## config.mk

```make
export PLATFORM = ihp-sg13g2
export DESIGN_NAME = demux_1x2_pipe_flat
export DESIGN_NICKNAME = d
export VERILOG_FILES = /design/src/rtl/proc_pkg.sv /design/src/rtl/demux_1x2_pipe_if.sv /design/src/rtl/demux_out_slot.sv /design/src/rtl/demux_1x2_pipe.sv /design/src/flat_wrapper.sv
export SDC_FILE = /design/constraint.sdc
export NUM_CORES = 1
export LEC_CHECK = 0
export ABC_AREA = 1
export BUFFER_PORTS_ARGS = -buffer_cell sg13g2_buf_1
export CAP_MARGIN = 40
export CORE_ASPECT_RATIO = 1.5
export CORE_MARGIN = 24
export CORE_UTILIZATION = 51
export CTS_BUF_LIST = sg13g2_buf_4 sg13g2_buf_8 sg13g2_buf_16
export CTS_CLUSTER_DIAMETER = 120
export DETAILED_ROUTE_END_ITERATION = 7
export PLACE_DENSITY = 0.93
export SYNTH_ARGS = -nofsm -noshare
export SYNTH_HDL_FRONTEND = slang
export SYNTH_SLANG_ARGS = --single-unit
```

## constraint.sdc

```tcl
create_clock -name clk -period 2.1 [get_ports clk]
set_clock_uncertainty 0.15 [all_clocks]
set_input_delay 0.42 -clock clk [delete_from_list [all_inputs] [get_ports clk]]
set_output_delay 0.42 -clock clk [all_outputs]
set_load 0.02 [all_outputs]
```

## src/rtl/proc_pkg.sv

```systemverilog
// Shared definitions for the 16-bit processor datapath.
//   DATA_W       : datapath width
//   SEL_A/SEL_B  : demux select encodings
//   slot_state_e : state of a 1-entry holding slot
package proc_pkg;

  localparam int unsigned DATA_W = 16;

  localparam logic SEL_A = 1'b0;
  localparam logic SEL_B = 1'b1;

  typedef enum logic {
    SlotEmpty = 1'b0,
    SlotFull  = 1'b1
  } slot_state_e;

endpackage

```

## src/rtl/demux_1x2_pipe_if.sv

```systemverilog
// Handshake bundle of the 1-to-2 demux: one producer channel and two consumer channels.
//   master : producer/consumer side (drives in_*, a_ready, b_ready)
//   slave  : demux side (drives in_ready, a_valid/a_data, b_valid/b_data)
interface demux_1x2_pipe_if
  import proc_pkg::*;
#(
  parameter int unsigned WIDTH = DATA_W
) ();

  logic             in_valid;
  logic             in_ready;
  logic             in_sel;
  logic [WIDTH-1:0] in_data;

  logic             a_valid;
  logic             a_ready;
  logic [WIDTH-1:0] a_data;

  logic             b_valid;
  logic             b_ready;
  logic [WIDTH-1:0] b_data;

  modport master (
    output in_valid, in_sel, in_data, a_ready, b_ready,
    input  in_ready, a_valid, a_data, b_valid, b_data
  );

  modport slave (
    input  in_valid, in_sel, in_data, a_ready, b_ready,
    output in_ready, a_valid, a_data, b_valid, b_data
  );

endinterface

```

## src/rtl/demux_out_slot.sv

```systemverilog
// One-entry output holding slot with valid/ready drain.
//   clk, rst  : clock, asynchronous active-high reset
//   load      : write load_data into the slot this cycle (caller guarantees the slot is
//               empty or draining in the same cycle)
//   load_data : word to capture
//   ready     : downstream consumer takes the held word
//   valid     : slot holds a word
//   data      : held word (registered)
module demux_out_slot
  import proc_pkg::*;
#(
  parameter int unsigned WIDTH = DATA_W
) (
  input  logic             clk,
  input  logic             rst,
  input  logic             load,
  input  logic [WIDTH-1:0] load_data,
  input  logic             ready,
  output logic             valid,
  output logic [WIDTH-1:0] data
);

  slot_state_e state;

  always_ff @(posedge clk or posedge rst) begin
    if (rst) begin
      state <= SlotEmpty;
      data  <= '0;
    end else begin
      unique case (state)
        SlotEmpty: begin
          if (load) begin
            state <= SlotFull;
            data  <= load_data;
          end
        end
        SlotFull: begin
          // A load while full is only possible when the held word drains this cycle,
          // so the slot stays full with the new word (no bubble).
          if (load) begin
            data <= load_data;
          end else if (ready) begin
            state <= SlotEmpty;
          end
        end
      endcase
    end
  end

  assign valid = (state == SlotFull);

endmodule

```

## src/rtl/demux_1x2_pipe.sv

```systemverilog
// Registered 1-to-2 data demultiplexer with valid/ready handshake on every channel.
// in_sel steers each accepted word into the output A or B slot; each slot holds one word.
//   clk, rst : clock, asynchronous active-high reset
//   bus      : handshake bundle (slave side), see demux_1x2_pipe_if
//   cnt_clr  : synchronous clear of both transfer counters
//   a_cnt    : words delivered on A
//   b_cnt    : words delivered on B
// Optional feature: define DEMUX_CNT_EN to build the per-output transfer counters; otherwise
// a_cnt/b_cnt are tied to 0 and cnt_clr is ignored.
module demux_1x2_pipe
  import proc_pkg::*;
#(
  parameter int unsigned WIDTH = DATA_W,
  parameter int unsigned CNT_W = 16
) (
  input  logic                clk,
  input  logic                rst,
  demux_1x2_pipe_if.slave     bus,
  input  logic                cnt_clr,
  output logic [CNT_W-1:0]    a_cnt,
  output logic [CNT_W-1:0]    b_cnt
);

  logic             fire_in;
  logic             load_a;
  logic             load_b;
  logic             a_valid;
  logic             b_valid;
  logic [WIDTH-1:0] a_data;
  logic [WIDTH-1:0] b_data;

  // Ready depends only on the selected slot and its consumer, never on in_valid.
  assign bus.in_ready = (bus.in_sel == SEL_B) ? (!b_valid || bus.b_ready)
                                              : (!a_valid || bus.a_ready);

  assign fire_in = bus.in_valid && bus.in_ready;
  assign load_a  = fire_in && (bus.in_sel == SEL_A);
  assign load_b  = fire_in && (bus.in_sel == SEL_B);

  demux_out_slot #(
    .WIDTH (WIDTH)
  ) u_slot_a (
    .clk       (clk),
    .rst       (rst),
    .load      (load_a),
    .load_data (bus.in_data),
    .ready     (bus.a_ready),
    .valid     (a_valid),
    .data      (a_data)
  );

  demux_out_slot #(
    .WIDTH (WIDTH)
  ) u_slot_b (
    .clk       (clk),
    .rst       (rst),
    .load      (load_b),
    .load_data (bus.in_data),
    .ready     (bus.b_ready),
    .valid     (b_valid),
    .data      (b_data)
  );

  assign bus.a_valid = a_valid;
  assign bus.a_data  = a_data;
  assign bus.b_valid = b_valid;
  assign bus.b_data  = b_data;

`ifdef DEMUX_CNT_EN
  logic             drain_a;
  logic             drain_b;
  logic [CNT_W-1:0] a_cnt_q;
  logic [CNT_W-1:0] b_cnt_q;

  assign drain_a = a_valid && bus.a_ready;
  assign drain_b = b_valid && bus.b_ready;

  // Clear wins over a same-cycle increment; increments wrap naturally.
  always_ff @(posedge clk or posedge rst) begin
    if (rst) begin
      a_cnt_q <= '0;
      b_cnt_q <= '0;
    end else if (cnt_clr) begin
      a_cnt_q <= '0;
      b_cnt_q <= '0;
    end else begin
      if (drain_a) a_cnt_q <= a_cnt_q + 1'b1;
      if (drain_b) b_cnt_q <= b_cnt_q + 1'b1;
    end
  end

  assign a_cnt = a_cnt_q;
  assign b_cnt = b_cnt_q;
`else
  logic unused_cnt_clr;
  assign unused_cnt_clr = cnt_clr;
  assign a_cnt = '0;
  assign b_cnt = '0;
`endif

endmodule
```

## src/flat_wrapper.sv

```systemverilog
// flat-port wrapper written by rule: the top's interface ports become plain ports
module demux_1x2_pipe_flat import proc_pkg::*;
#(
  parameter int unsigned WIDTH = DATA_W,
  parameter int unsigned CNT_W = 16
)
  (clk, rst, cnt_clr, a_cnt, b_cnt, bus_in_valid, bus_in_sel, bus_in_data, bus_a_ready, bus_b_ready, bus_in_ready, bus_a_valid, bus_a_data, bus_b_valid, bus_b_data);
  demux_1x2_pipe_if #(.WIDTH(WIDTH)) bus_i ();
  input  logic clk;
  input  logic rst;
  input  logic cnt_clr;
  output logic [CNT_W-1:0] a_cnt;
  output logic [CNT_W-1:0] b_cnt;
  input wire logic [$bits(bus_i.in_valid)-1:0] bus_in_valid;
  input wire logic [$bits(bus_i.in_sel)-1:0] bus_in_sel;
  input wire logic [$bits(bus_i.in_data)-1:0] bus_in_data;
  input wire logic [$bits(bus_i.a_ready)-1:0] bus_a_ready;
  input wire logic [$bits(bus_i.b_ready)-1:0] bus_b_ready;
  output wire logic [$bits(bus_i.in_ready)-1:0] bus_in_ready;
  output wire logic [$bits(bus_i.a_valid)-1:0] bus_a_valid;
  output wire logic [$bits(bus_i.a_data)-1:0] bus_a_data;
  output wire logic [$bits(bus_i.b_valid)-1:0] bus_b_valid;
  output wire logic [$bits(bus_i.b_data)-1:0] bus_b_data;
  assign bus_i.in_valid = bus_in_valid;
  assign bus_i.in_sel = bus_in_sel;
  assign bus_i.in_data = bus_in_data;
  assign bus_i.a_ready = bus_a_ready;
  assign bus_i.b_ready = bus_b_ready;
  assign bus_in_ready = bus_i.in_ready;
  assign bus_a_valid = bus_i.a_valid;
  assign bus_a_data = bus_i.a_data;
  assign bus_b_valid = bus_i.b_valid;
  assign bus_b_data = bus_i.b_data;
  demux_1x2_pipe #(.WIDTH(WIDTH), .CNT_W(CNT_W)) u_core (.clk(clk), .rst(rst), .bus(bus_i), .cnt_clr(cnt_clr), .a_cnt(a_cnt), .b_cnt(b_cnt));
endmodule
```

==> metrics.csv, run 1 <==
metric,value,unit
status,finished clean,
synth_warnings,1,
p_switching,365.2,uW
diodes,0,
htree_levels,3,
rows,24,
netlist_area,3110,um^2
die_y,143.6,um
drt_wl_total,6890,um
power_leakage,144.5,nW
endpoint_kind,primary output,
swShare,22.75,%
area_delta_synth_final,16.34,%
die-area,16050,um^2
synth_area_leaders,"dfrbpq_1 (54%), nand2_1 (11%), nand4_1 (11%), buf_1 (7.5%), nand2_2 (7.0%)",
p_clk_share,19.4,%
grt_max_degree,9,
startpoint_type,input pin,
internal_power,1.240,mW
ys_seq_area_share,53.56,%
fin_crit,1.532,ns
worstPathArrival,0.96,ns
seq_power_share,64.1,%
wl_per_cell,25.90,um
post_cts.repair.setup_buffers,0,
core_area,5748,um^2
tightest_slew,0.2349,ns
drv_fanout,0,
cts_tree,done,
grt_use_total,6.212,%
grt_overflow,0,
layout-drive-gt1-share,12.41,%
final_common_cell,buf_1,
drt_first_pass_iters,4,
cts.clk_slew.worst_paths,0.04,ns
nFillCells,321,
yosysTopAreaCell,dfrbpq_1,
root_buffer,buf_4,
synth_seq_cells,34,
hold_class,flop to flop,
setup_ws,0.5680,ns
ios,90,
cts_sinks,34,
rsz0062_at_grt,no,
dieWidth,111.8,um
syn_inst,187,
hold_violations,0,
fmax,652.8,MHz
grt_pass1_wl,10070,um
dp_hpwl,5872,um
vdd_drop_max,0.006457,V
fin_crit_sh,72.95,%
power_density,443.7,nW/um^2
postSynthAreaPerCell,16.63,um^2
required,1.53,ns
synth_top_area_share,53.56,%
clockBufferDepth,2,
cp_max_fo,8,
path_class,input pin to primary output,
vias,1389,
routed_via_density,5.222,
routabilityCongestion,0.5515,
taps,0,
maxCapViolations,0,
setup_tns,0,ns
place_ws,0.5017,ns
drc,0,
ys_types,15,
initial_core_util,54.10,%
cts_buffers,9,
slew_headroom,90.63,%
power_frac_comb,16.5,%
most-common-layout-cells,"buf_1 (77), nand2_1 (48), dfrbpq_1 (34)",
drt_iter0_drc,115,
ctsHoldBuffers,0,
layout.nets,285,
clk_latency,0.22,ns
maxSlewViolCount,0,
grt_pass1_vias,1413,
antenna_found_initial,0,
setup_violations,0,
post_cts_resized,0,
portBuffers,56,
ant_nets,0,
-- synth_stat cells --
library cell  instances
buf_16                2
nand4_1              32
nand3_1               2
inv_1                 1
buf_1                32
buf_8                 1
inv_8                 1
tielo                 1
buf_2                 8
nand2_1              48
nand2_2              20
buf_4                 2
mux2_1                1
inv_2                 2
dfrbpq_1             34
-- worst paths after layout --
path,slack [ns],to,start,cells past startpoint
min in group asynchronous,0.38,u_core.u_slot_b.data[2],rst,2
min,0.13,u_core.u_slot_a.data[7],u_core.u_slot_a.data[7],2
max reg2reg,0.83,u_core.u_slot_b.data[3],u_core.u_slot_b.valid,6
max,0.57,bus_in_ready,bus_in_sel,4
min reg2reg,0.13,u_core.u_slot_a.data[7],u_core.u_slot_a.data[7],2
max in group asynchronous,0.96,u_core.u_slot_a.data[12],rst,4
-- power groups by stage --
stage               combinational [mW]  clock (mW)  sequential (mW)
finish                           0.265       0.311             1.03
global route                     0.295       0.348             1.04
CTS                              0.267       0.320             1.03
detailed placement               0.266           0             1.04
global placement                 0.259           0             1.04
floorplan                        0.133           0             1.09
-- routing by layer --
| layer | share of wire (%) | GRT usage (%) | wire (um) | vias up |
|---|---|---|---|---|
| Metal5 | 0 | 0 | 0 | - |
| Metal3 | 43 | 8.848 | 2957 | 29 |
| Metal1 | - | - | - | 739 |
| Metal4 | 1.5 | 0 | 105 | 0 |
| Metal2 | 56 | 17.10 | 3827 | 621 |
-- registers in the layout, indices dropped and copies added, names as in the netlist --
register               cells
u_core.u_slot_a.valid      1
u_core.u_slot_b.valid      1
u_core.u_slot_b.data      16
u_core.u_slot_a.data      16
-- cells by family after synthesis --
logic type	count (synthesis)	synth area share, %
buf+inv	49	15.64
flops	34	53.56
mux	1	0.5834
other cells	1	0.2334
simple gates	102	29.99
-- critical path, cell delays in order --
cell and delay (ns):
buf_1 0.20, inv_8 0.06, mux2_1 0.14, buf_1 0.14
-- cell type report --
| cell class | instances | area [um^2] | area share (%) |
|---|---|---|---|
| clock buffers | 9 | 130.6 | 3.611 |
| flip-flops and latches | 34 | 1666 | 46.04 |
| repair buffers | 78 | 567.9 | 15.70 |
| inverters | 4 | 38.10 | 1.053 |
| tie cells | 32 | 232.2 | 6.419 |
| multi-input cells | 103 | 950.7 | 26.28 |
| clock inverters | 6 | 32.66 | 0.9027 |
-- stage by stage --
stage	instances	area (um^2)	total power [mW]	utilization, %	hold slack (ns)
after global placement	251	3455	1.294	60.10	0.1244
final	266	3618	1.605	62.94	0.1344
after floorplan	218	3335	1.226	-	0.1739
after CTS	266	3618	1.617	62.94	0.1378
after global routing	266	3618	1.678	62.94	0.1459
after detailed placement	251	3455	1.305	60.10	0.1267
Power figures use the tool's default switching activity.
==> inputs of run 2 (changes only) <==
--- a/config.mk
+++ b/config.mk
@@ -5,16 +5,16 @@
 export SDC_FILE = /design/constraint.sdc
 export NUM_CORES = 1
 export LEC_CHECK = 0
-export ABC_AREA = 1
+export ABC_AREA = 0
 export BUFFER_PORTS_ARGS = -buffer_cell sg13g2_buf_1
 export CAP_MARGIN = 40
 export CORE_ASPECT_RATIO = 1.5
 export CORE_MARGIN = 24
-export CORE_UTILIZATION = 51
+export CORE_UTILIZATION = 41
 export CTS_BUF_LIST = sg13g2_buf_4 sg13g2_buf_8 sg13g2_buf_16
 export CTS_CLUSTER_DIAMETER = 120
 export DETAILED_ROUTE_END_ITERATION = 7
-export PLACE_DENSITY = 0.93
+export PLACE_DENSITY = 0.84
 export SYNTH_ARGS = -nofsm -noshare
 export SYNTH_HDL_FRONTEND = slang
 export SYNTH_SLANG_ARGS = --single-unit
==> constraint.sdc (replaced) <==
create_clock -name clk -period 1.4 [get_ports clk]
set_clock_uncertainty 0.15 [all_clocks]
set_input_delay 0.28 -clock clk [delete_from_list [all_inputs] [get_ports clk]]
set_output_delay 0.28 -clock clk [all_outputs]
set_load 0.02 [all_outputs]
==> metrics.csv, run 2 <==
metric,value,unit,change
post_cts.repair.setup_buffers,0,,unchanged
postSynthAreaPerCell,23.44,um^2,was 16.63 um^2
syn_inst,113,,was 187
cts_sinks,34,,unchanged
taps,0,,unchanged
ant_nets,0,,unchanged
reg_top3,"u_core.u_slot_a.data x16, u_core.u_slot_b.data x16",,unchanged
power_density,751.8,nW/um^2,was 443.7 nW/um^2
rsz0062_at_grt,no,,unchanged
wl_metal4,53,um,was 105 um
final_common_cell,buf_1,,unchanged
grt_use_total,4.920,%,was 6.212%
path_class,flop to primary output,,was input pin to primary output
drt_wl_total,5760,um,was 6890 um
drv_fanout,0,,unchanged
worst-path-buf-inv,1,,was 3
cp_max_fo,3,,was 8
dp_hpwl,4857,um,was 5872 um
grt_pass1_vias,1021,,was 1413
netlist_area,2649,um^2,was 3110 um^2
cts.clk_slew.worst_paths,0.04,ns,about the same
root_buffer,buf_4,,unchanged
die_y,146.4,um,was 143.6 um
slew_headroom,90.67,%,was 90.63%
drt_iter0_drc,35,,was 115
path_delay_family,flip-flops,,was buffers and inverters
required,0.97,ns,was 1.53 ns
area_delta_synth_final,22.12,%,was 16.34%
wl_metal3,2958,um,was 2957 um
fin_crit_sh,83.73,%,
routabilityCongestion,0.5783,,was 0.5515
grt_pass1_wl,8136,um,was 10070 um
maxCapViolations,0,,unchanged
vias,867,,was 1389
clockBufferDepth,2,,unchanged
final_util,52.44,%,was 62.94%
initial_core_util,42.94,%,was 54.10%
yosysMostFrequentCell,dfrbpq_1,,was nand2_1
ys_seq_area_share,62.88,%,was 53.56%
worstPathArrival,0.74,ns,was 0.96 ns
ios,90,,unchanged
cts_buffers,9,,unchanged
core_area,6169,um^2,was 5748 um^2
finalPower,2.432,mW,was 1.605 mW
htree_levels,3,,unchanged
drc,0,,unchanged
power_leakage,199.8,nW,was 144.5 nW
status,finished clean,,unchanged
fmax,853.1,MHz,
slowest_stage,dfrbpq_1,,was buf_1
layout-drive-gt1-share,8.421,%,was 12.41%
max_stage_delay,0.19,ns,was 0.20 ns
synthTopCellsByCount,"dfrbpq_1 (34), buf_1 (32), mux2_1 (32)",,"was nand2_1 (48), dfrbpq_1 (34), buf_1 (32), nand4_1 (32), nand2_2 (20)"
metal2_length,2748,um,was 3827 um
synth_ff_type,dfrbpq_1,,unchanged
synth_warnings,1,,unchanged
layout.nets,209,,was 285
synth_top_area_share,62.88,%,was 53.56%
routed_via_density,4.563,,was 5.222
most-common-layout-cells,"buf_1 (62), dfrbpq_1 (34), mux2_1 (32), tielo (32), buf_4 (10)",,"was buf_1 (77), nand2_1 (48), dfrbpq_1 (34)"
tightest_slew,0.2341,ns,was 0.2349 ns
wl_per_cell,30.32,um,was 25.90 um
endpoint_kind,primary output,,unchanged
maxSlewViolCount,0,,unchanged
startpoint_type,flop,,was input pin
yosysTopAreaCell,dfrbpq_1,,unchanged
ctsHoldBuffers,0,,unchanged
synth_seq_cells,34,,unchanged
synth_area_leaders,"dfrbpq_1 (63%), mux2_1 (22%), buf_1 (8.8%), buf_8 (1.8%), nand2b_1 (0.68%)",,"was dfrbpq_1 (54%), nand2_1 (11%), nand4_1 (11%), buf_1 (7.5%), nand2_2 (7.0%)"
grt_max_degree,9,,unchanged
clk_latency,0.22,ns,about the same
dieWidth,113.6,um,was 111.8 um
setup_tns,0,ns,unchanged
diodes,0,,unchanged
antenna_found_initial,0,,unchanged
cts_tree,done,,unchanged
path_cells,"nand2b_1, nor2_1, a21oi_1, buf_1",,"was buf_1, inv_8, mux2_1, buf_1"
portBuffers,56,,unchanged
post_cts_resized,0,,unchanged
hold_class,input pin to flop,,was flop to flop
die-area,16640,um^2,was 16050 um^2
rows,25,,was 24
vdd_drop_max,0.002875,V,was 0.006457 V
drt_first_pass_iters,4,,unchanged
grt_overflow,0,,unchanged
ys_types,15,,unchanged
hold_violations,0,,unchanged
fin_crit,1.172,ns,
setup_violations,0,,unchanged
## run 2: cell types whose count changed in the layout (fill, tap and decap cells not counted), moves of 2 or more
cell | previous run | this run
buf_1 | 77 | 62
inv_2 | 2 | 0
nand3_1 | 2 | 0
nand2_1 | 48 | 0
nand4_1 | 32 | 0
mux2_1 | 1 | 32
buf_2 | 1 | 3
nand2b_1 | 0 | 2
nand2_2 | 20 | 1
## run 2: where the power goes
group          switching (mW)  internal (mW)
clock                   0.223          0.248
combinational           0.247          0.159
sequential             0.0499           1.50
## run 2: kinds of logic after synthesis
logic type / count (synthesis) / share of synthesized area (%)
buffers and inverters: 37 / 11.51
DFF: 34 / 62.88
muxes: 32 / 21.92
and+or+nand+nor: 7 / 2.740
AOI/OAI and AO/OA: 2 / 0.6849
other: 1 / 0.2740
## run 2: worst paths after layout
kind | start | end | slack (ns) | cells after the start
max reg2reg | u_core.u_slot_a.valid | u_core.u_slot_a.data[12] | 0.30 | 5
min | bus_in_data[12] | u_core.u_slot_b.data[12] | 0.11 | 2
min reg2reg | u_core.u_slot_a.data[7] | u_core.u_slot_a.data[7] | 0.17 | 1
max | u_core.u_slot_a.valid | bus_in_ready | 0.23 | 4
max in group asynchronous | rst | u_core.u_slot_a.data[7] | 0.53 | 3
min in group asynchronous | rst | u_core.u_slot_b.data[0] | 0.26 | 2
## run 2: stage by stage
step           setup slack (ns)  hold WS [ns]  cells  instance area (um^2)
2_1_floorplan            0.1725        0.2027    144                  2874
3_3_place_gp             0.1489        0.1564    175                  3072
3_5_place_dp             0.1143        0.1575    175                  3072
4_1_cts                  0.2141        0.1019    190                  3235
5_1_grt                  0.1451       0.09058    190                  3235
6_report                 0.2277        0.1099    190                  3235
## run 2: worst register-to-register path, stage by stage (launching register included)
cell,delay [ns]
dfrbpq_1,0.19
nand2b_1,0.10
nand3b_1,0.07
buf_4,0.12
buf_2,0.16
mux2_1,0.19
## run 2: cell type report
class,instances,area [um^2]
multi-input combinational,41,671.3
tie,32,232.2
timing repair buffer,66,491.7
clock buffer,9,130.6
fill,345,2934
clock inverter,6,32.66
sequential,34,1666
inverter,2,10.89
## run 2: per-layer routing
metal	track usage, %	share of wire (%)	up-vias
Metal1	-	-	490
Metal2	11.54	48	370
Metal3	8.420	51	7
Metal4	0	0.92	0
Metal5	0	0	-
==> inputs of run 3 (changes only) <==
--- a/config.mk
+++ b/config.mk
@@ -5,16 +5,16 @@
 export SDC_FILE = /design/constraint.sdc
 export NUM_CORES = 1
 export LEC_CHECK = 0
-export ABC_AREA = 0
+export ABC_AREA = 1
 export BUFFER_PORTS_ARGS = -buffer_cell sg13g2_buf_1
 export CAP_MARGIN = 40
 export CORE_ASPECT_RATIO = 1.5
 export CORE_MARGIN = 24
-export CORE_UTILIZATION = 41
+export CORE_UTILIZATION = 48
 export CTS_BUF_LIST = sg13g2_buf_4 sg13g2_buf_8 sg13g2_buf_16
 export CTS_CLUSTER_DIAMETER = 120
 export DETAILED_ROUTE_END_ITERATION = 7
-export PLACE_DENSITY = 0.84
+export PLACE_DENSITY = 0.89
 export SYNTH_ARGS = -nofsm -noshare
 export SYNTH_HDL_FRONTEND = slang
 export SYNTH_SLANG_ARGS = --single-unit
==> constraint.sdc (replaced) <==
create_clock -name clk -period 1.2 [get_ports clk]
set_clock_uncertainty 0.15 [all_clocks]
set_input_delay 0.24 -clock clk [delete_from_list [all_inputs] [get_ports clk]]
set_output_delay 0.24 -clock clk [all_outputs]
set_load 0.02 [all_outputs]
==> metrics.csv, run 3 (synthesis gave the netlist of run 1 again) <==
metric,value,unit,change
rows,25,,unchanged
tightest_slew,0.2695,ns,was 0.2341 ns
final_common_cell,buf_1,,unchanged
core_area,6169,um^2,unchanged
root_buffer,buf_4,,unchanged
min_path_cells,3,,was 2
drt_wl_total,7138,um,was 5760 um
setup_tns,0,ns,unchanged
drt_first_pass_iters,4,,unchanged
wl_per_cell,25.96,um,was 30.32 um
die_y,146.6,um,was 146.4 um
dieWidth,113.7,um,was 113.6 um
ant_nets,0,,unchanged
fmax,894.3,MHz,
worstPathArrival,0.73,ns,was 0.74 ns
internal_power,2.193,mW,was 1.912 mW
cts_tree,done,,unchanged
finalPower,2.849,mW,was 2.432 mW
startpoint_type,flop,,unchanged
diodes,0,,unchanged
die-area,16670,um^2,was 16640 um^2
drt_iter0_drc,81,,was 35
fin_crit,1.118,ns,
area_delta_synth_final,21.59,%,was 22.12%
power_frac_comb,17.2,%,was 16.7%
status,finished clean,,unchanged
final_area,3781,um^2,was 3235 um^2
antenna_found_initial,0,,unchanged
seq_power_share,63.2,%,was 63.9%
layout.nets,294,,was 209
htree_levels,3,,unchanged
initial_core_util,50.41,%,was 42.94%
rsz0062_at_grt,no,,unchanged
p_switching,655.7,uW,was 519.6 uW
power_density,753.4,nW/um^2,was 751.8 nW/um^2
most-common-layout-cells,"buf_1 (75), nand2_1 (48), dfrbpq_1 (34)",,"was buf_1 (62), dfrbpq_1 (34), mux2_1 (32), tielo (32), buf_4 (10)"
cp_max_fo,5,,was 3
grt_overflow,0,,unchanged
path_class,flop to primary output,,unchanged
maxSlewViolCount,0,,unchanged
grt_pass1_wl,10240,um,was 8136 um
routabilityCongestion,0.5498,,was 0.5783
cts_sinks,34,,unchanged
layout-drive-gt1-share,16.00,%,was 8.421%
portBuffers,56,,unchanged
vias,1413,,was 867
wl_metal3,3133,um,was 2958 um
grt_pass1_vias,1431,,was 1021
wl_metal4,259,um,was 53 um
hold_class,input pin to flop,,unchanged
cts.clk_slew.worst_paths,0.04,ns,about the same
taps,0,,unchanged
slew_headroom,89.25,%,was 90.67%
dp_hpwl,6043,um,was 4857 um
drv_fanout,0,,unchanged
drc,0,,unchanged
fin_crit_sh,93.18,%,
p_clk_share,19.5,%,was 19.4%
reg2reg_depth,7,,was 5
routed_via_density,5.138,,was 4.563
ctsHoldBuffers,0,,unchanged
power_leakage,165.0,nW,was 199.8 nW
ios,90,,unchanged
swShare,23.02,%,was 21.36%
place_area,3580,um^2,was 3072 um^2
required,0.81,ns,was 0.97 ns
clockBufferDepth,2,,unchanged
endpoint_kind,primary output,,unchanged
vdd_drop_max,0.01040,V,was 0.002875 V
hold_violations,0,,unchanged
place_ws,0.005624,ns,was 0.1143 ns
grt_use_total,6.026,%,was 4.920%
maxCapViolations,0,,unchanged
clk_latency,0.22,ns,about the same
reg_top3,"u_core.u_slot_a.data x16, u_core.u_slot_b.data x16",,unchanged
cts_buffers,9,,unchanged
grt_max_degree,9,,unchanged
setup_violations,0,,unchanged
metal2_length,3745,um,was 2748 um
final_util,61.29,%,was 52.44%
setup_ws,0.08183,ns,was 0.2277 ns
-- run 3: cell count changes in the layout (fill, tap and decap cells not counted), sizes merged, moves of 21 or more --
| cell | before | now |
|---|---|---|
| buf | 75 | 96 |
| nand4 | 0 | 32 |
| mux2 | 32 | 1 |
| nand2 | 1 | 68 |
-- run 3: cell type report --
| cell class | instances | area (um^2) |
|---|---|---|
| Multi-Input combinational cell | 103 | 950.7 |
| Sequential cell | 34 | 1666 |
| Timing Repair Buffer | 87 | 731.2 |
| Inverter | 4 | 38.10 |
| Clock buffer | 9 | 130.6 |
| Tie cell | 32 | 232.2 |
| Fill cell | 345 | 2388 |
| Clock inverter | 6 | 32.66 |
-- run 3: critical path, cell delays in order, from the launching register on --
cell and delay (ns):
dfrbpq_1 0.19, nand2_2 0.08, mux2_1 0.13, buf_2 0.10
-- run 3: metal layers --
metal | up-vias | share of wire [%] | track usage [%]
Metal3 | 40 | 44 | 8.620
Metal2 | 617 | 52 | 16.28
Metal5 | - | 0 | 0
Metal4 | 0 | 3.6 | 0
Metal1 | 756 | - | -
-- run 3: final timing paths --
path                                       endpoint  slack (ns)                      from
hold / removal             u_core.u_slot_b.data[10]        0.06           bus_in_data[10]
hold reg to reg            u_core.u_slot_b.data[10]        0.14  u_core.u_slot_b.data[10]
max in group asynchronous   u_core.u_slot_a.data[9]        0.24                       rst
min in group asynchronous   u_core.u_slot_b.data[4]        0.30                       rst
setup reg to reg            u_core.u_slot_b.data[6]        0.19     u_core.u_slot_b.valid
setup / recovery                       bus_in_ready        0.08     u_core.u_slot_b.valid
-- run 3: power by group through the flow --
stage / Combinational, mW / Clock (mW) / Sequential [mW]
after floorplan: 0.233 / 0 / 1.91
after global placement: 0.477 / 0 / 1.81
after detailed placement: 0.490 / 0 / 1.82
after CTS: 0.491 / 0.563 / 1.80
after global routing: 0.544 / 0.620 / 1.81
final: 0.491 / 0.557 / 1.80
-- run 3: repair_timing --
item,in CTS,in global routing
resized for setup,0,1
endpoints found under the setup margin,0,1
setup buffers,0,5
-- run 3: per-stage QoR --
step	instances	hold WS, ns
floorplan	218	0.1739
global placement	254	0.1234
detailed placement	255	0.1274
CTS	270	0.05212
global route	275	0.04559
finish	275	0.05838
